--- src/rtl/apb_master_if.sv ---
// APB master bus bundle: command/response handshake plus APB pins.
// master modport is the bridge's view; slave is the requester/peripheral side.
interface apb_master_if #(
   parameter int ADDR_W = 32,
   parameter int DATA_W = 32
);
   logic              cmd_valid;
   logic              cmd_ready;
   logic              cmd_write;
   logic [ADDR_W-1:0] cmd_addr;
   logic [DATA_W-1:0] cmd_wdata;
   logic              rsp_valid;
   logic [DATA_W-1:0] rsp_rdata;
   logic              rsp_slverr;
   logic              psel;
   logic              pen;
   logic              pwrite;
   logic [ADDR_W-1:0] paddr;
   logic [DATA_W-1:0] pwdata;
   logic              pready;
   logic [DATA_W-1:0] prdata;
   logic              pslverr;

   modport master (
      input  cmd_valid, cmd_write, cmd_addr, cmd_wdata,
      input  pready, prdata, pslverr,
      output cmd_ready, rsp_valid, rsp_rdata, rsp_slverr,
      output psel, pen, pwrite, paddr, pwdata
   );

   modport slave (
      output cmd_valid, cmd_write, cmd_addr, cmd_wdata,
      output pready, prdata, pslverr,
      input  cmd_ready, rsp_valid, rsp_rdata, rsp_slverr,
      input  psel, pen, pwrite, paddr, pwdata
   );
endinterface

--- src/rtl/apb_master.sv ---
// Command-to-APB bridge: IDLE/SETUP/ACCESS with fully registered outputs.
// Optional ACCESS watchdog enabled by defining APB_MASTER_TIMEOUT_EN.
module apb_master #(
   parameter int ADDR_W         = 32,
   parameter int DATA_W         = 32,
   parameter int TIMEOUT_CYCLES = 16
) (
   input logic        pclk,
   input logic        prst,
   apb_master_if.master bus
);

   typedef enum logic [1:0] {
      IDLE,
      SETUP,
      ACCESS
   } state_t;

   state_t state;

`ifdef APB_MASTER_TIMEOUT_EN
   localparam int CNT_W = $clog2(TIMEOUT_CYCLES + 1);
   logic [CNT_W-1:0] cnt;
`endif

   // Transfer sequencer; every bus and response output is a register here.
   always_ff @(posedge pclk or posedge prst) begin
      if (prst) begin
         state          <= IDLE;
         bus.cmd_ready  <= 1'b1;
         bus.psel       <= 1'b0;
         bus.pen        <= 1'b0;
         bus.pwrite     <= 1'b0;
         bus.paddr      <= '0;
         bus.pwdata     <= '0;
         bus.rsp_valid  <= 1'b0;
         bus.rsp_rdata  <= '0;
         bus.rsp_slverr <= 1'b0;
`ifdef APB_MASTER_TIMEOUT_EN
         cnt            <= '0;
`endif
      end else begin
         bus.rsp_valid <= 1'b0;
         unique case (state)
            IDLE: begin
               if (bus.cmd_valid) begin
                  state         <= SETUP;
                  bus.cmd_ready <= 1'b0;
                  bus.psel      <= 1'b1;
                  bus.pen       <= 1'b0;
                  bus.pwrite    <= bus.cmd_write;
                  bus.paddr     <= bus.cmd_addr;
                  bus.pwdata    <= bus.cmd_write ? bus.cmd_wdata
                                                 : {DATA_W{1'b0}};
`ifdef APB_MASTER_TIMEOUT_EN
                  cnt           <= '0;
`endif
               end
            end
            SETUP: begin
               state   <= ACCESS;
               bus.pen <= 1'b1;
            end
            ACCESS: begin
               if (bus.pready) begin
                  state          <= IDLE;
                  bus.psel       <= 1'b0;
                  bus.pen        <= 1'b0;
                  bus.cmd_ready  <= 1'b1;
                  bus.rsp_valid  <= 1'b1;
                  bus.rsp_rdata  <= bus.pwrite ? {DATA_W{1'b0}}
                                               : bus.prdata;
                  bus.rsp_slverr <= bus.pslverr;
               end
`ifdef APB_MASTER_TIMEOUT_EN
               else if (cnt == CNT_W'(TIMEOUT_CYCLES)) begin
                  state          <= IDLE;
                  bus.psel       <= 1'b0;
                  bus.pen        <= 1'b0;
                  bus.cmd_ready  <= 1'b1;
                  bus.rsp_valid  <= 1'b1;
                  bus.rsp_rdata  <= '0;
                  bus.rsp_slverr <= 1'b1;
               end else begin
                  cnt <= cnt + 1'b1;
               end
`endif
            end
            default: begin
               state <= IDLE;
            end
         endcase
      end
   end

endmodule
--- src/flat_wrapper.sv ---
// flat-port wrapper written by rule: the top's interface ports become plain ports
module apb_master_flat 
#(
   parameter int ADDR_W         = 32,
   parameter int DATA_W         = 32,
   parameter int TIMEOUT_CYCLES = 16
)
  (pclk, prst, bus_cmd_valid, bus_cmd_write, bus_cmd_addr, bus_cmd_wdata, bus_pready, bus_prdata, bus_pslverr, bus_cmd_ready, bus_rsp_valid, bus_rsp_rdata, bus_rsp_slverr, bus_psel, bus_pen, bus_pwrite, bus_paddr, bus_pwdata);
  apb_master_if #(.ADDR_W(ADDR_W), .DATA_W(DATA_W)) bus_i ();
  input logic pclk;
  input logic prst;
  input wire logic [$bits(bus_i.cmd_valid)-1:0] bus_cmd_valid;
  input wire logic [$bits(bus_i.cmd_write)-1:0] bus_cmd_write;
  input wire logic [$bits(bus_i.cmd_addr)-1:0] bus_cmd_addr;
  input wire logic [$bits(bus_i.cmd_wdata)-1:0] bus_cmd_wdata;
  input wire logic [$bits(bus_i.pready)-1:0] bus_pready;
  input wire logic [$bits(bus_i.prdata)-1:0] bus_prdata;
  input wire logic [$bits(bus_i.pslverr)-1:0] bus_pslverr;
  output wire logic [$bits(bus_i.cmd_ready)-1:0] bus_cmd_ready;
  output wire logic [$bits(bus_i.rsp_valid)-1:0] bus_rsp_valid;
  output wire logic [$bits(bus_i.rsp_rdata)-1:0] bus_rsp_rdata;
  output wire logic [$bits(bus_i.rsp_slverr)-1:0] bus_rsp_slverr;
  output wire logic [$bits(bus_i.psel)-1:0] bus_psel;
  output wire logic [$bits(bus_i.pen)-1:0] bus_pen;
  output wire logic [$bits(bus_i.pwrite)-1:0] bus_pwrite;
  output wire logic [$bits(bus_i.paddr)-1:0] bus_paddr;
  output wire logic [$bits(bus_i.pwdata)-1:0] bus_pwdata;
  assign bus_i.cmd_valid = bus_cmd_valid;
  assign bus_i.cmd_write = bus_cmd_write;
  assign bus_i.cmd_addr = bus_cmd_addr;
  assign bus_i.cmd_wdata = bus_cmd_wdata;
  assign bus_i.pready = bus_pready;
  assign bus_i.prdata = bus_prdata;
  assign bus_i.pslverr = bus_pslverr;
  assign bus_cmd_ready = bus_i.cmd_ready;
  assign bus_rsp_valid = bus_i.rsp_valid;
  assign bus_rsp_rdata = bus_i.rsp_rdata;
  assign bus_rsp_slverr = bus_i.rsp_slverr;
  assign bus_psel = bus_i.psel;
  assign bus_pen = bus_i.pen;
  assign bus_pwrite = bus_i.pwrite;
  assign bus_paddr = bus_i.paddr;
  assign bus_pwdata = bus_i.pwdata;
  apb_master #(.ADDR_W(ADDR_W), .DATA_W(DATA_W), .TIMEOUT_CYCLES(TIMEOUT_CYCLES)) u_core (.pclk(pclk), .prst(prst), .bus(bus_i));
endmodule
--- config.mk ---
export PLATFORM = ihp-sg13g2
export DESIGN_NAME = apb_master_flat
export DESIGN_NICKNAME = d
export VERILOG_FILES = /design/src/rtl/apb_master_if.sv /design/src/rtl/apb_master.sv /design/src/flat_wrapper.sv
export SDC_FILE = /design/constraint.sdc
export NUM_CORES = 1
export LEC_CHECK = 0
export BUFFER_PORTS_ARGS = -buffer_cell sg13g2_buf_2
export CORE_MARGIN = 30
export CORE_UTILIZATION = 45
export DETAILED_ROUTE_END_ITERATION = 8
export HOLD_SLACK_MARGIN = 0.12
export PLACE_DENSITY_LB_ADDON = 0.05
export SYNTH_ARGS = -nofsm -noshare
export SYNTH_HDL_FRONTEND = slang
export SYNTH_SLANG_ARGS = --single-unit
--- constraint.sdc ---
create_clock -name pclk -period 5.1 [get_ports pclk]
set_input_delay 0.255 -clock pclk [delete_from_list [all_inputs] [get_ports pclk]]
set_output_delay 0.255 -clock pclk [all_outputs]
set_load 0.01 [all_outputs]
Word level (Yosys, flattened, before mapping). Index checks and enable logic that the tools add are counted.

Reduce and logical (&&, ||, !) cells: 8. Mux-type cells: 14. Equality and inequality tests: 4.

Operators by type and width (number): two-way mux 32 bit (2); two-way mux 1 bit (6); case mux 2 bit (3 select lines) (1); AND reduction 2 bit (3); AND reduction 3 bit (2); two-way mux 2 bit (2); inequality test 2 bit, second input constant (2); case mux 1 bit (2 select lines) (2); case mux 1 bit (3 select lines) (1); nonzero test 3 bit (1); == test 2 x 1 -> 1 bit, second input constant (1); == test 2 bit, second input constant (1); zero test 2 bit (1); nonzero test 2 bit (1).

Register bits: 104. Input port bits: 102. Output and inout bits: 102. Logic and storage cells: 36.

Depth between registers and ports, before layout. Gate-level depths: netlist (run 1).

Word-level depth: 3. Mapped depth: 6.

Worst setup path before layout (run 1). No wires, ideal clock.

Kind: input to register. From: in bus_cmd_valid. To: reg u_core.bus.pwrite (netlist name). Data required time: 4.978 ns. Setup time: 0.122 ns. Stages: 5. Arrival: 0.838 ns. Slack: 4.140 ns. Cells stage by stage: nor2b_2 -> nor2b_2 -> buf_8 -> buf_8 -> mux2_1.

Longest elaborated chain between the ends: 1.

Ends and longest elaborated chain: from (decl) (line flat_wrapper.sv:12) `input wire logic [$bits(bus_i.cmd_valid)-1:0] bus_cmd_valid;`; AND reduction 2 bit (no line).

Every way passes these cells. A chain may end at the register's enable or synchronous reset.

Worst setup path after layout (run 1).
From: reg u_core.state[1]. To: reg u_core.bus.rsp_rdata[6] (netlist name).

Longest elaborated chain between the ends: 2.

Ends and longest elaborated chain: from (decl) (line apb_master.sv:19) `state_t state;`; from (signal assigned) (line apb_master.sv:29) `state <= IDLE;`; from (signal assigned) (line apb_master.sv:47) `state <= SETUP;`; from (signal assigned) (line apb_master.sv:61) `state <= ACCESS;`; == test 2 bit (line apb_master.sv:44) `unique case (state)`; AND reduction 2 bit (no line).

Every way passes these cells.

==> results of run 1 <==
-- cell type report --
| type | instances | area, um^2 |
|---|---|---|
| repair buffers | 311 | 3220 |
| clock inverters | 8 | 43.5 |
| clock buffers | 17 | 392 |
| fillers | 792 | 5690 |
| multi-input cells | 210 | 2450 |
| inverters | 3 | 16.3 |
| flip-flops and latches | 104 | 5090 |
-- worst max-delay path: cells and delay by family, from the launching register on --
family / cells / cell delay, ns
buffers and inverters: 4 / 0.62
DFF: 1 / 0.26
AOI/OAI and AO/OA: 1 / 0.11
and+or+nand+nor: 1 / 0.28
-- sequential cells by signal, indices dropped and copies added (netlist names) --
register,cells
u_core.state,2
u_core.bus.pwrite,1
u_core.bus.cmd_ready,1
u_core.bus.paddr,32
u_core.bus.psel,1
u_core.bus.rsp_valid,1
u_core.bus.rsp_rdata,32
u_core.bus.pen,1
u_core.bus.pwdata,32
u_core.bus.rsp_slverr,1
-- layer usage --
metal | vias up | GRT usage (%)
Metal2 | 1568 | 18.1
Metal4 | 0 | 0
Metal1 | 1831 | -
Metal5 | - | 0
Metal3 | 16 | 11.9
-- cells by family (layout without fill, tap and decap cells) --
kind of cell           count (synthesis)  count (layout)  synth area share, %
multiplexers                          67              67                 15.5
buffers and inverters                 25             339                 3.46
AND/OR/NAND/NOR                      107             107                 11.7
flip-flops                           104             104                 65.2
AO/OA/AOI/OAI                         36              36                 4.18
-- report_power, final --
part | internal (mW) | switching (mW)
sequential | 1.64 | 0.133
combinational | 0.494 | 0.411
clock | 0.241 | 0.196
-- synth_stat cells --
cell type,n
nand3b_1,1
nand2b_1,34
and2_1,32
buf_1,10
buf_8,5
dfrbpq_1,104
buf_2,7
nand2_1,35
nor2b_2,2
a21oi_1,2
mux2_1,67
o21ai_1,34
inv_1,3
nor2_1,3
-- path summary, 6_finish.rpt --
check	slack, ns	startpoint	to
worst min-delay path	0.16	bus_pready	u_core.state[1]$_DFFE_PP0P_
worst max-delay path	3.69	u_core.state[1]$_DFFE_PP0P_	u_core.bus.rsp_rdata[6]$_DFFE_PP0P_
worst max register to register	3.69	u_core.state[1]$_DFFE_PP0P_	u_core.bus.rsp_rdata[6]$_DFFE_PP0P_
worst min register to register	0.28	u_core.bus.rsp_rdata[1]$_DFFE_PP0P_	u_core.bus.rsp_rdata[1]$_DFFE_PP0P_
min in group asynchronous	0.29	prst	u_core.bus.rsp_rdata[24]$_DFFE_PP0P_
max in group asynchronous	3.84	prst	u_core.bus.paddr[10]$_DFFE_PP0P_
==> results.toml, run 1 <==
[outcome]
run_status = "finished, violations left"
violations = "fanout limit"

[floorplan]
start_util_pct = 46.3
nWellTaps = 0
die_width_um = 192
rows = 34
ioPinCount = 204
dieArea_um2 = 36800
fp.dieH_um = 192
core_um2 = 16900

[timing]
slew_headroom_pct = 89.5
finalClockSkew_ns = 0.00313
tns_ns = 0
finalSetupViolCount = 0
timing.final.crit_share_pct = 27.6
whs_ns = 0.157
worst_pin_slew_ns = 0.264
rsz0062_at_grt = "false"
hold_viol_final = 0
maxClockFrequency_mhz = 711
drv_fanout = 1
maxSlewViolCount = 0
finalWorstPathRequiredPeriod_ns = 1.41
setup_ws_ns = 3.69

[clocking]
clkSlewWorstSetupHoldPaths_ns = 0.04
cts_hold_buf = 64
cts_buffer_depth = 2
cts_sinks = 104
cts_tree = "done"
cts_max_level = 4
post_cts_resized = 0
clk_latency_ns = 0.33
cts_setup_buffers = 0
cts-root-buf = "buf_4"
cts_made_buffers = 17

[power_and_ir_drop]
leakagePower_nw = 452
ir_drop_uv = 4170
power_mw = 3.12
p_per_area_nw_per_um2 = 278

[worst_setup_path]
r2r_cells = 6
max_stage_delay_ns = 0.28
required_ns = 5.30
path_cells = "nand3b_1, buf_1, buf_1, buf_1, buf_1, o21ai_1"
worstPathArrival_ns = 1.61
crit_top_cell = "buf_1"
setup.worst_path.end_class = "register"
critPathKind = "reg2reg"
start_kind = "register"
worst-path-max-fanout = 7
crit_path_top_delay_cell = "nand3b_1"

[detailed_routing]
drcViolationCount = 0
metal3_length_um = 9190
drt-total-wl_um = 20500
wl_metal2_um = 11200
drt-initial-drc-count = 146
routed_via_density = 5.23
dr_wl_metal4_um = 86
post_drt_wl_per_cell_um = 31.4
vias = 3415
postRouteAntennaNets = 0
first_pass_iters = 4
top_layer = "Metal4"

[final_layout]
fin_util_pct = 66.4
final_common_cell = "buf_2"
antenna_cells = 0
syn2layout_area_growth_pct = 43.4
drive_gt1_share_pct = 34.0
most-common-layout-cells = "buf_2, dfrbpq_1, mux2_1, dlygate4sd3_1, buf_1"
nNetsFinal = 749
layout.cells.non_filler = 653
final_cell_area_um2 = 11200

[synth]
synth_cell_type_count = 14
syn_inst = 339
synth.top_cells.by_area = "dfrbpq_1, mux2_1, nand2b_1"
synth_seq_cells = 104
avgSynthCellArea_um2 = 23.1
yosys_warnings = 1
synth_area_um2 = 7820
synth_top_cell_by_area = "dfrbpq_1"
seq_area_frac_synth_pct = 65.2
yosys.area.top_type_share_pct = 65.2
synth_nets = 441

[placement]
pre_cts_ws_ns = 3.48
dpl-instance-area_um2 = 9720
hpwl_um = 16300
place_inst = 563
place_congestion = 0.585
io_buffers = 203

[global_routing]
grt_first_pass_wirelength_um = 29000
grt_max_degree = 17
grt_util_all_layers_pct = 7.32
antenna_found_initial = 0
grt.overflow.total = 0
grt_pass1_vias = 3827

[hold_path]
hp-class = "in2reg"
min_path_cells = 3

[run]
maxCapViolCount = 0
(Power assumes the default switching activity.)
==> inputs of run 2 (changes only) <==
==> constraint.sdc (replaced) <==
create_clock -name pclk -period 1.4 [get_ports pclk]
set_input_delay 0.07 -clock pclk [delete_from_list [all_inputs] [get_ports pclk]]
set_output_delay 0.07 -clock pclk [all_outputs]
set_load 0.01 [all_outputs]
==> run 2 against run 1 <==
The run still ends with fanout limit unresolved. Combinational power rose to 3.9 times the previous value. Largest power group unchanged. Total power grew to 3.7 times the previous value. Count of clock-buffer cells in the layout did not move. Routed wire length grew 6.6%. First-iteration DRC count shrank 12%. Cell area is 7.9% higher.
==> results.toml, run 2 (same netlist as run 1, synthesis figures left out) <==
[timing]
rsz0062_at_grt = "false"
tns_ns = 0
slew_headroom_pct = 86.2
timing.final.crit_share_pct = 91.6
finalWorstPathRequiredPeriod_ns = 1.28
worst_pin_slew_ns = 0.346
hold_viol_final = 0
finalClockSkew_ns = 0.00249
maxClockFrequency_mhz = 779
finalSetupViolCount = 0
drv_fanout = 1
maxSlewViolCount = 0
setup_ws_ns = 0.117

[run]
maxCapViolCount = 0

[detailed_routing]
vias = 3648
drcViolationCount = 0
routed_via_density = 5.17
drt-initial-drc-count = 128
post_drt_wl_per_cell_um = 31.0
drt-total-wl_um = 21900
first_pass_iters = 4
postRouteAntennaNets = 0

[power_and_ir_drop]
clock_power_share_pct = 13.6
p_seq_share_pct = 55.7
power_switching_mw = 2.77
leakagePower_nw = 417
sw_frac_of_total_pct = 23.8
p_per_area_nw_per_um2 = 960
ir_drop_uv = 9420
p_int_mw = 8.86
p_comb_share_pct = 30.7

[outcome]
violations = "fanout limit"
run_status = "finished, violations left"

[hold_path]
hp-class = "in2reg"

[global_routing]
grt.overflow.total = 0
grt_first_pass_wirelength_um = 30500
grt_util_all_layers_pct = 7.75
grt_max_degree = 17
antenna_found_initial = 0
grt_pass1_vias = 3922

[final_layout]
nFillCells = 721
nNetsFinal = 801
antenna_cells = 0
layout.cells.non_filler = 705
final_common_cell = "buf_2"
most-common-layout-cells = "buf_2, dlygate4sd3_1, dfrbpq_1, mux2_1, buf_1"
syn2layout_area_growth_pct = 54.8
drive_gt1_share_pct = 33.8
final_cell_area_um2 = 12100
top_regs = "u_core.bus.paddr (32), u_core.bus.pwdata (32), u_core.bus.rsp_rdata (32)"
fin_util_pct = 71.6

[clocking]
cts_sinks = 104
cts-root-buf = "buf_4"
cts_tree = "done"
clkSlewWorstSetupHoldPaths_ns = 0.04
cts_buffer_depth = 2
cts_made_buffers = 17
clk_latency_ns = 0.34
cts_max_level = 4

[floorplan]
start_util_pct = 46.3
nWellTaps = 0
core_um2 = 16900
die_width_um = 192
rows = 34
fp.dieH_um = 192
ioPinCount = 204
dieArea_um2 = 36800

[worst_setup_path]
critPathKind = "reg2reg"
setup.worst_path.end_class = "register"
worstPathArrival_ns = 1.50
required_ns = 1.62
start_kind = "register"
worst-path-max-fanout = 8

[placement]
hpwl_um = 16300
io_buffers = 203
place_congestion = 0.579
place_inst = 573
pre_cts_ws_ns = 0.185
dpl-instance-area_um2 = 9920
==> run 2: routing by layer <==
layer   wire (um)  global-route usage (%)
Metal4        219                       0
Metal2      12400                    20.1
Metal3       9270                    11.9
Metal5          0                       0
==> run 2: critical path, cell delays in order (launching register included) <==
cell	delay (ns)
dfrbpq_1	0.27
nand3b_1	0.35
o21ai_1	0.16
dlygate4sd3_1	0.40
==> run 2: power by group through the flow <==
stage	Combinational (mW)	Sequential [mW]	Clock [mW]
after floorplan	1.44	6.70	0
after global placement	3.34	6.49	0
after detailed placement	3.40	6.49	0
after CTS	3.58	6.47	1.63
after global routing	3.87	6.58	1.71
final	3.57	6.47	1.58
==> run 2: layout make-up <==
type                            instances  area, um^2  share of cell area, %
Clock buffer                           17         392                   3.24
Clock inverter                          8        43.5                  0.360
Inverter                                3        18.1                  0.150
Multi-Input combinational cell        210        2450                   20.3
Sequential cell                       104        5090                   42.1
Timing Repair Buffer                  363        4100                   33.9
==> run 2: final timing paths <==
check                                                startpoint                                    to  slack (ns)  cells past startpoint
max in group asynchronous                                  prst     u_core.bus.pwdata[24]$_DFFE_PP0P_        0.51                      5
max                                 u_core.state[1]$_DFFE_PP0P_  u_core.bus.rsp_rdata[19]$_DFFE_PP0P_        0.12                      3
min reg2reg                u_core.bus.rsp_rdata[20]$_DFFE_PP0P_  u_core.bus.rsp_rdata[20]$_DFFE_PP0P_        0.28                      2
max reg2reg                         u_core.state[1]$_DFFE_PP0P_  u_core.bus.rsp_rdata[19]$_DFFE_PP0P_        0.12                      3
min in group asynchronous                                  prst  u_core.bus.rsp_rdata[27]$_DFFE_PP0P_        0.39                      3
min                                               bus_cmd_write     u_core.bus.pwdata[14]$_DFFE_PP0P_        0.16                      4
==> run 2: through the flow <==
step	power (mW)	hold WS (ns)
after global placement	9.83	0.244
after CTS	11.7	0.125
after global routing	12.2	0.135
final	11.6	0.155
after detailed placement	9.89	0.250
after floorplan	8.14	0.179
==> run 2: timing repair <==
| action | CTS | global route |
|---|---|---|
| setup buffers | 0 | 0 |
| endpoints found under the hold margin | 104 | 0 |
| hold buffers | 107 | 0 |
| gates resized for setup | 0 | 0 |
==> inputs of run 3 (changes only) <==
--- a/config.mk
+++ b/config.mk
@@ -11,6 +11,7 @@
 export DETAILED_ROUTE_END_ITERATION = 8
 export HOLD_SLACK_MARGIN = 0.12
 export PLACE_DENSITY_LB_ADDON = 0.05
+export RECOVER_POWER = 100
 export SYNTH_ARGS = -nofsm -noshare
 export SYNTH_HDL_FRONTEND = slang
 export SYNTH_SLANG_ARGS = --single-unit
==> run 3 against run 2 <==
The run still ends with fanout limit unresolved. Routed wire length is 0.59% lower. Clock skew is 0.00097 ns higher. Utilization decreased by 1.7 points. Worst hold slack lost 0.0028 ns. Non-clock buffer count stayed put. Cell count stayed put. Highest routed layer unchanged.
==> results.toml, run 3 (same netlist as run 1, synthesis figures left out) <==
[hold_path]
min_path_cells = 4
hp-class = "in2reg"

[placement]
dpl-instance-area_um2 = 9920
hpwl_um = 16300
place_congestion = 0.579
pre_cts_ws_ns = 0.185
io_buffers = 203

[outcome]
run_status = "finished, violations left"
violations = "fanout limit"

[floorplan]
dieArea_um2 = 36800
die_width_um = 192
ioPinCount = 204
core_um2 = 16900
fp.dieH_um = 192
start_util_pct = 46.3
rows = 34
nWellTaps = 0

[worst_setup_path]
max_stage_delay_ns = 0.28
crit_path_top_delay_cell = "nor2b_2"
critPathBufInv = 2
setup.worst_path.end_class = "register"
worstPathArrival_ns = 1.49
worst-path-max-fanout = 8
cp_top_family = "simple AND/OR/NAND/NOR gates"
path_cells = "nor2b_1, nor2b_2, buf_4, buf_2, mux2_1"
r2r_cells = 5
start_kind = "register"
cp_num_cells = 5
required_ns = 1.62
critPathKind = "reg2reg"

[detailed_routing]
drt-total-wl_um = 21700
vias = 3639
drt-initial-drc-count = 158
postRouteAntennaNets = 0
first_pass_iters = 4
routed_via_density = 5.16
post_drt_wl_per_cell_um = 30.8
drcViolationCount = 0

[timing]
maxClockFrequency_mhz = 785
maxSlewViolCount = 0
whs_ns = 0.152
worst_pin_slew_ns = 0.317
setup_ws_ns = 0.126
rsz0062_at_grt = "false"
drv_fanout = 1
hold_viol_final = 0
finalWorstPathRequiredPeriod_ns = 1.27
timing.final.crit_share_pct = 91.0
slew_headroom_pct = 87.4
finalSetupViolCount = 0
finalClockSkew_ns = 0.00346
tns_ns = 0

[final_layout]
drive_gt1_share_pct = 17.7
top_regs = "u_core.bus.paddr (32), u_core.bus.pwdata (32), u_core.bus.rsp_rdata (32)"
final_cell_area_um2 = 11800
final_common_cell = "buf_1"
most-common-layout-cells = "buf_1, dlygate4sd3_1, buf_2, dfrbpq_1, mux2_1"
nNetsFinal = 801
antenna_cells = 0
syn2layout_area_growth_pct = 51.1

[global_routing]
grt_pass1_vias = 3922
grt_max_degree = 17
grt.overflow.total = 0
antenna_found_initial = 0
grt_util_all_layers_pct = 7.75
grt_first_pass_wirelength_um = 30500

[clocking]
clkSlewWorstSetupHoldPaths_ns = 0.04
cts_buffer_depth = 2
cts-root-buf = "buf_4"
clk_latency_ns = 0.34
cts_made_buffers = 17
cts_max_level = 4
cts_setup_buffers = 0
cts_sinks = 104
cts_tree = "done"

[run]
maxCapViolCount = 0

[power_and_ir_drop]
power_mw = 11.2
leakagePower_nw = 416
ir_drop_uv = 11100
p_per_area_nw_per_um2 = 950
[run 3: cell types whose count changed in the layout (fill, tap and decap cells not counted)]
cell     before  now
buf_8        22   17
nor2b_2       2    1
inv_1        10   11
nor2b_1       0    1
inv_2         1    0
buf_4         4    2
buf_1        38  149
buf_2       209  105
[run 3: area by class of cell]
class / count / area, um^2
inverter: 3 / 16.3
fill: 799 / 5090
sequential: 104 / 5090
timing repair buffer: 363 / 3820
clock inverter: 8 / 43.5
multi-input combinational: 210 / 2450
clock buffer: 17 / 392
[run 3: timing repair]
item                      4_1_cts  5_1_grt
hold buffers                  107        0
resized for setup               0        0
hold endpoints to repair      104        0
[run 3: through the flow]
step,std cells,util [%]
after floorplan,339,-
after global placement,573,58.7
after detailed placement,573,58.7
after CTS,705,71.6
after global routing,705,69.9
final,705,69.9
[run 3: where the power goes]
group          switching (mW)  internal (mW)
clock network           0.704          0.880
registers               0.472           5.97
logic                    1.55           1.65
[run 3: worst paths after layout]
kind                                                       from                                    to  slack (ns)
setup / recovery                    u_core.state[0]$_DFFE_PP0P_     u_core.bus.pwdata[13]$_DFFE_PP0P_        0.13
hold / removal                                    bus_cmd_write     u_core.bus.pwdata[14]$_DFFE_PP0P_        0.15
setup reg to reg                    u_core.state[0]$_DFFE_PP0P_     u_core.bus.pwdata[13]$_DFFE_PP0P_        0.13
hold reg to reg            u_core.bus.rsp_rdata[20]$_DFFE_PP0P_  u_core.bus.rsp_rdata[20]$_DFFE_PP0P_        0.28
max in group asynchronous                                  prst     u_core.bus.pwdata[24]$_DFFE_PP0P_        0.41
min in group asynchronous                                  prst  u_core.bus.rsp_rdata[25]$_DFFE_PP0P_        0.48
[run 3: tightest hold or removal path: cells and delay by family]
kind	cells	cell delay (ns)
simple gates	1	0.08
buf+inv	2	0.20
mux	1	0.10
[run 3: per-layer routing]
layer   GRT usage, %  routed length [um]
Metal2          20.1               12200
Metal3          11.9                9280
Metal4             0                 247
Metal5             0                   0
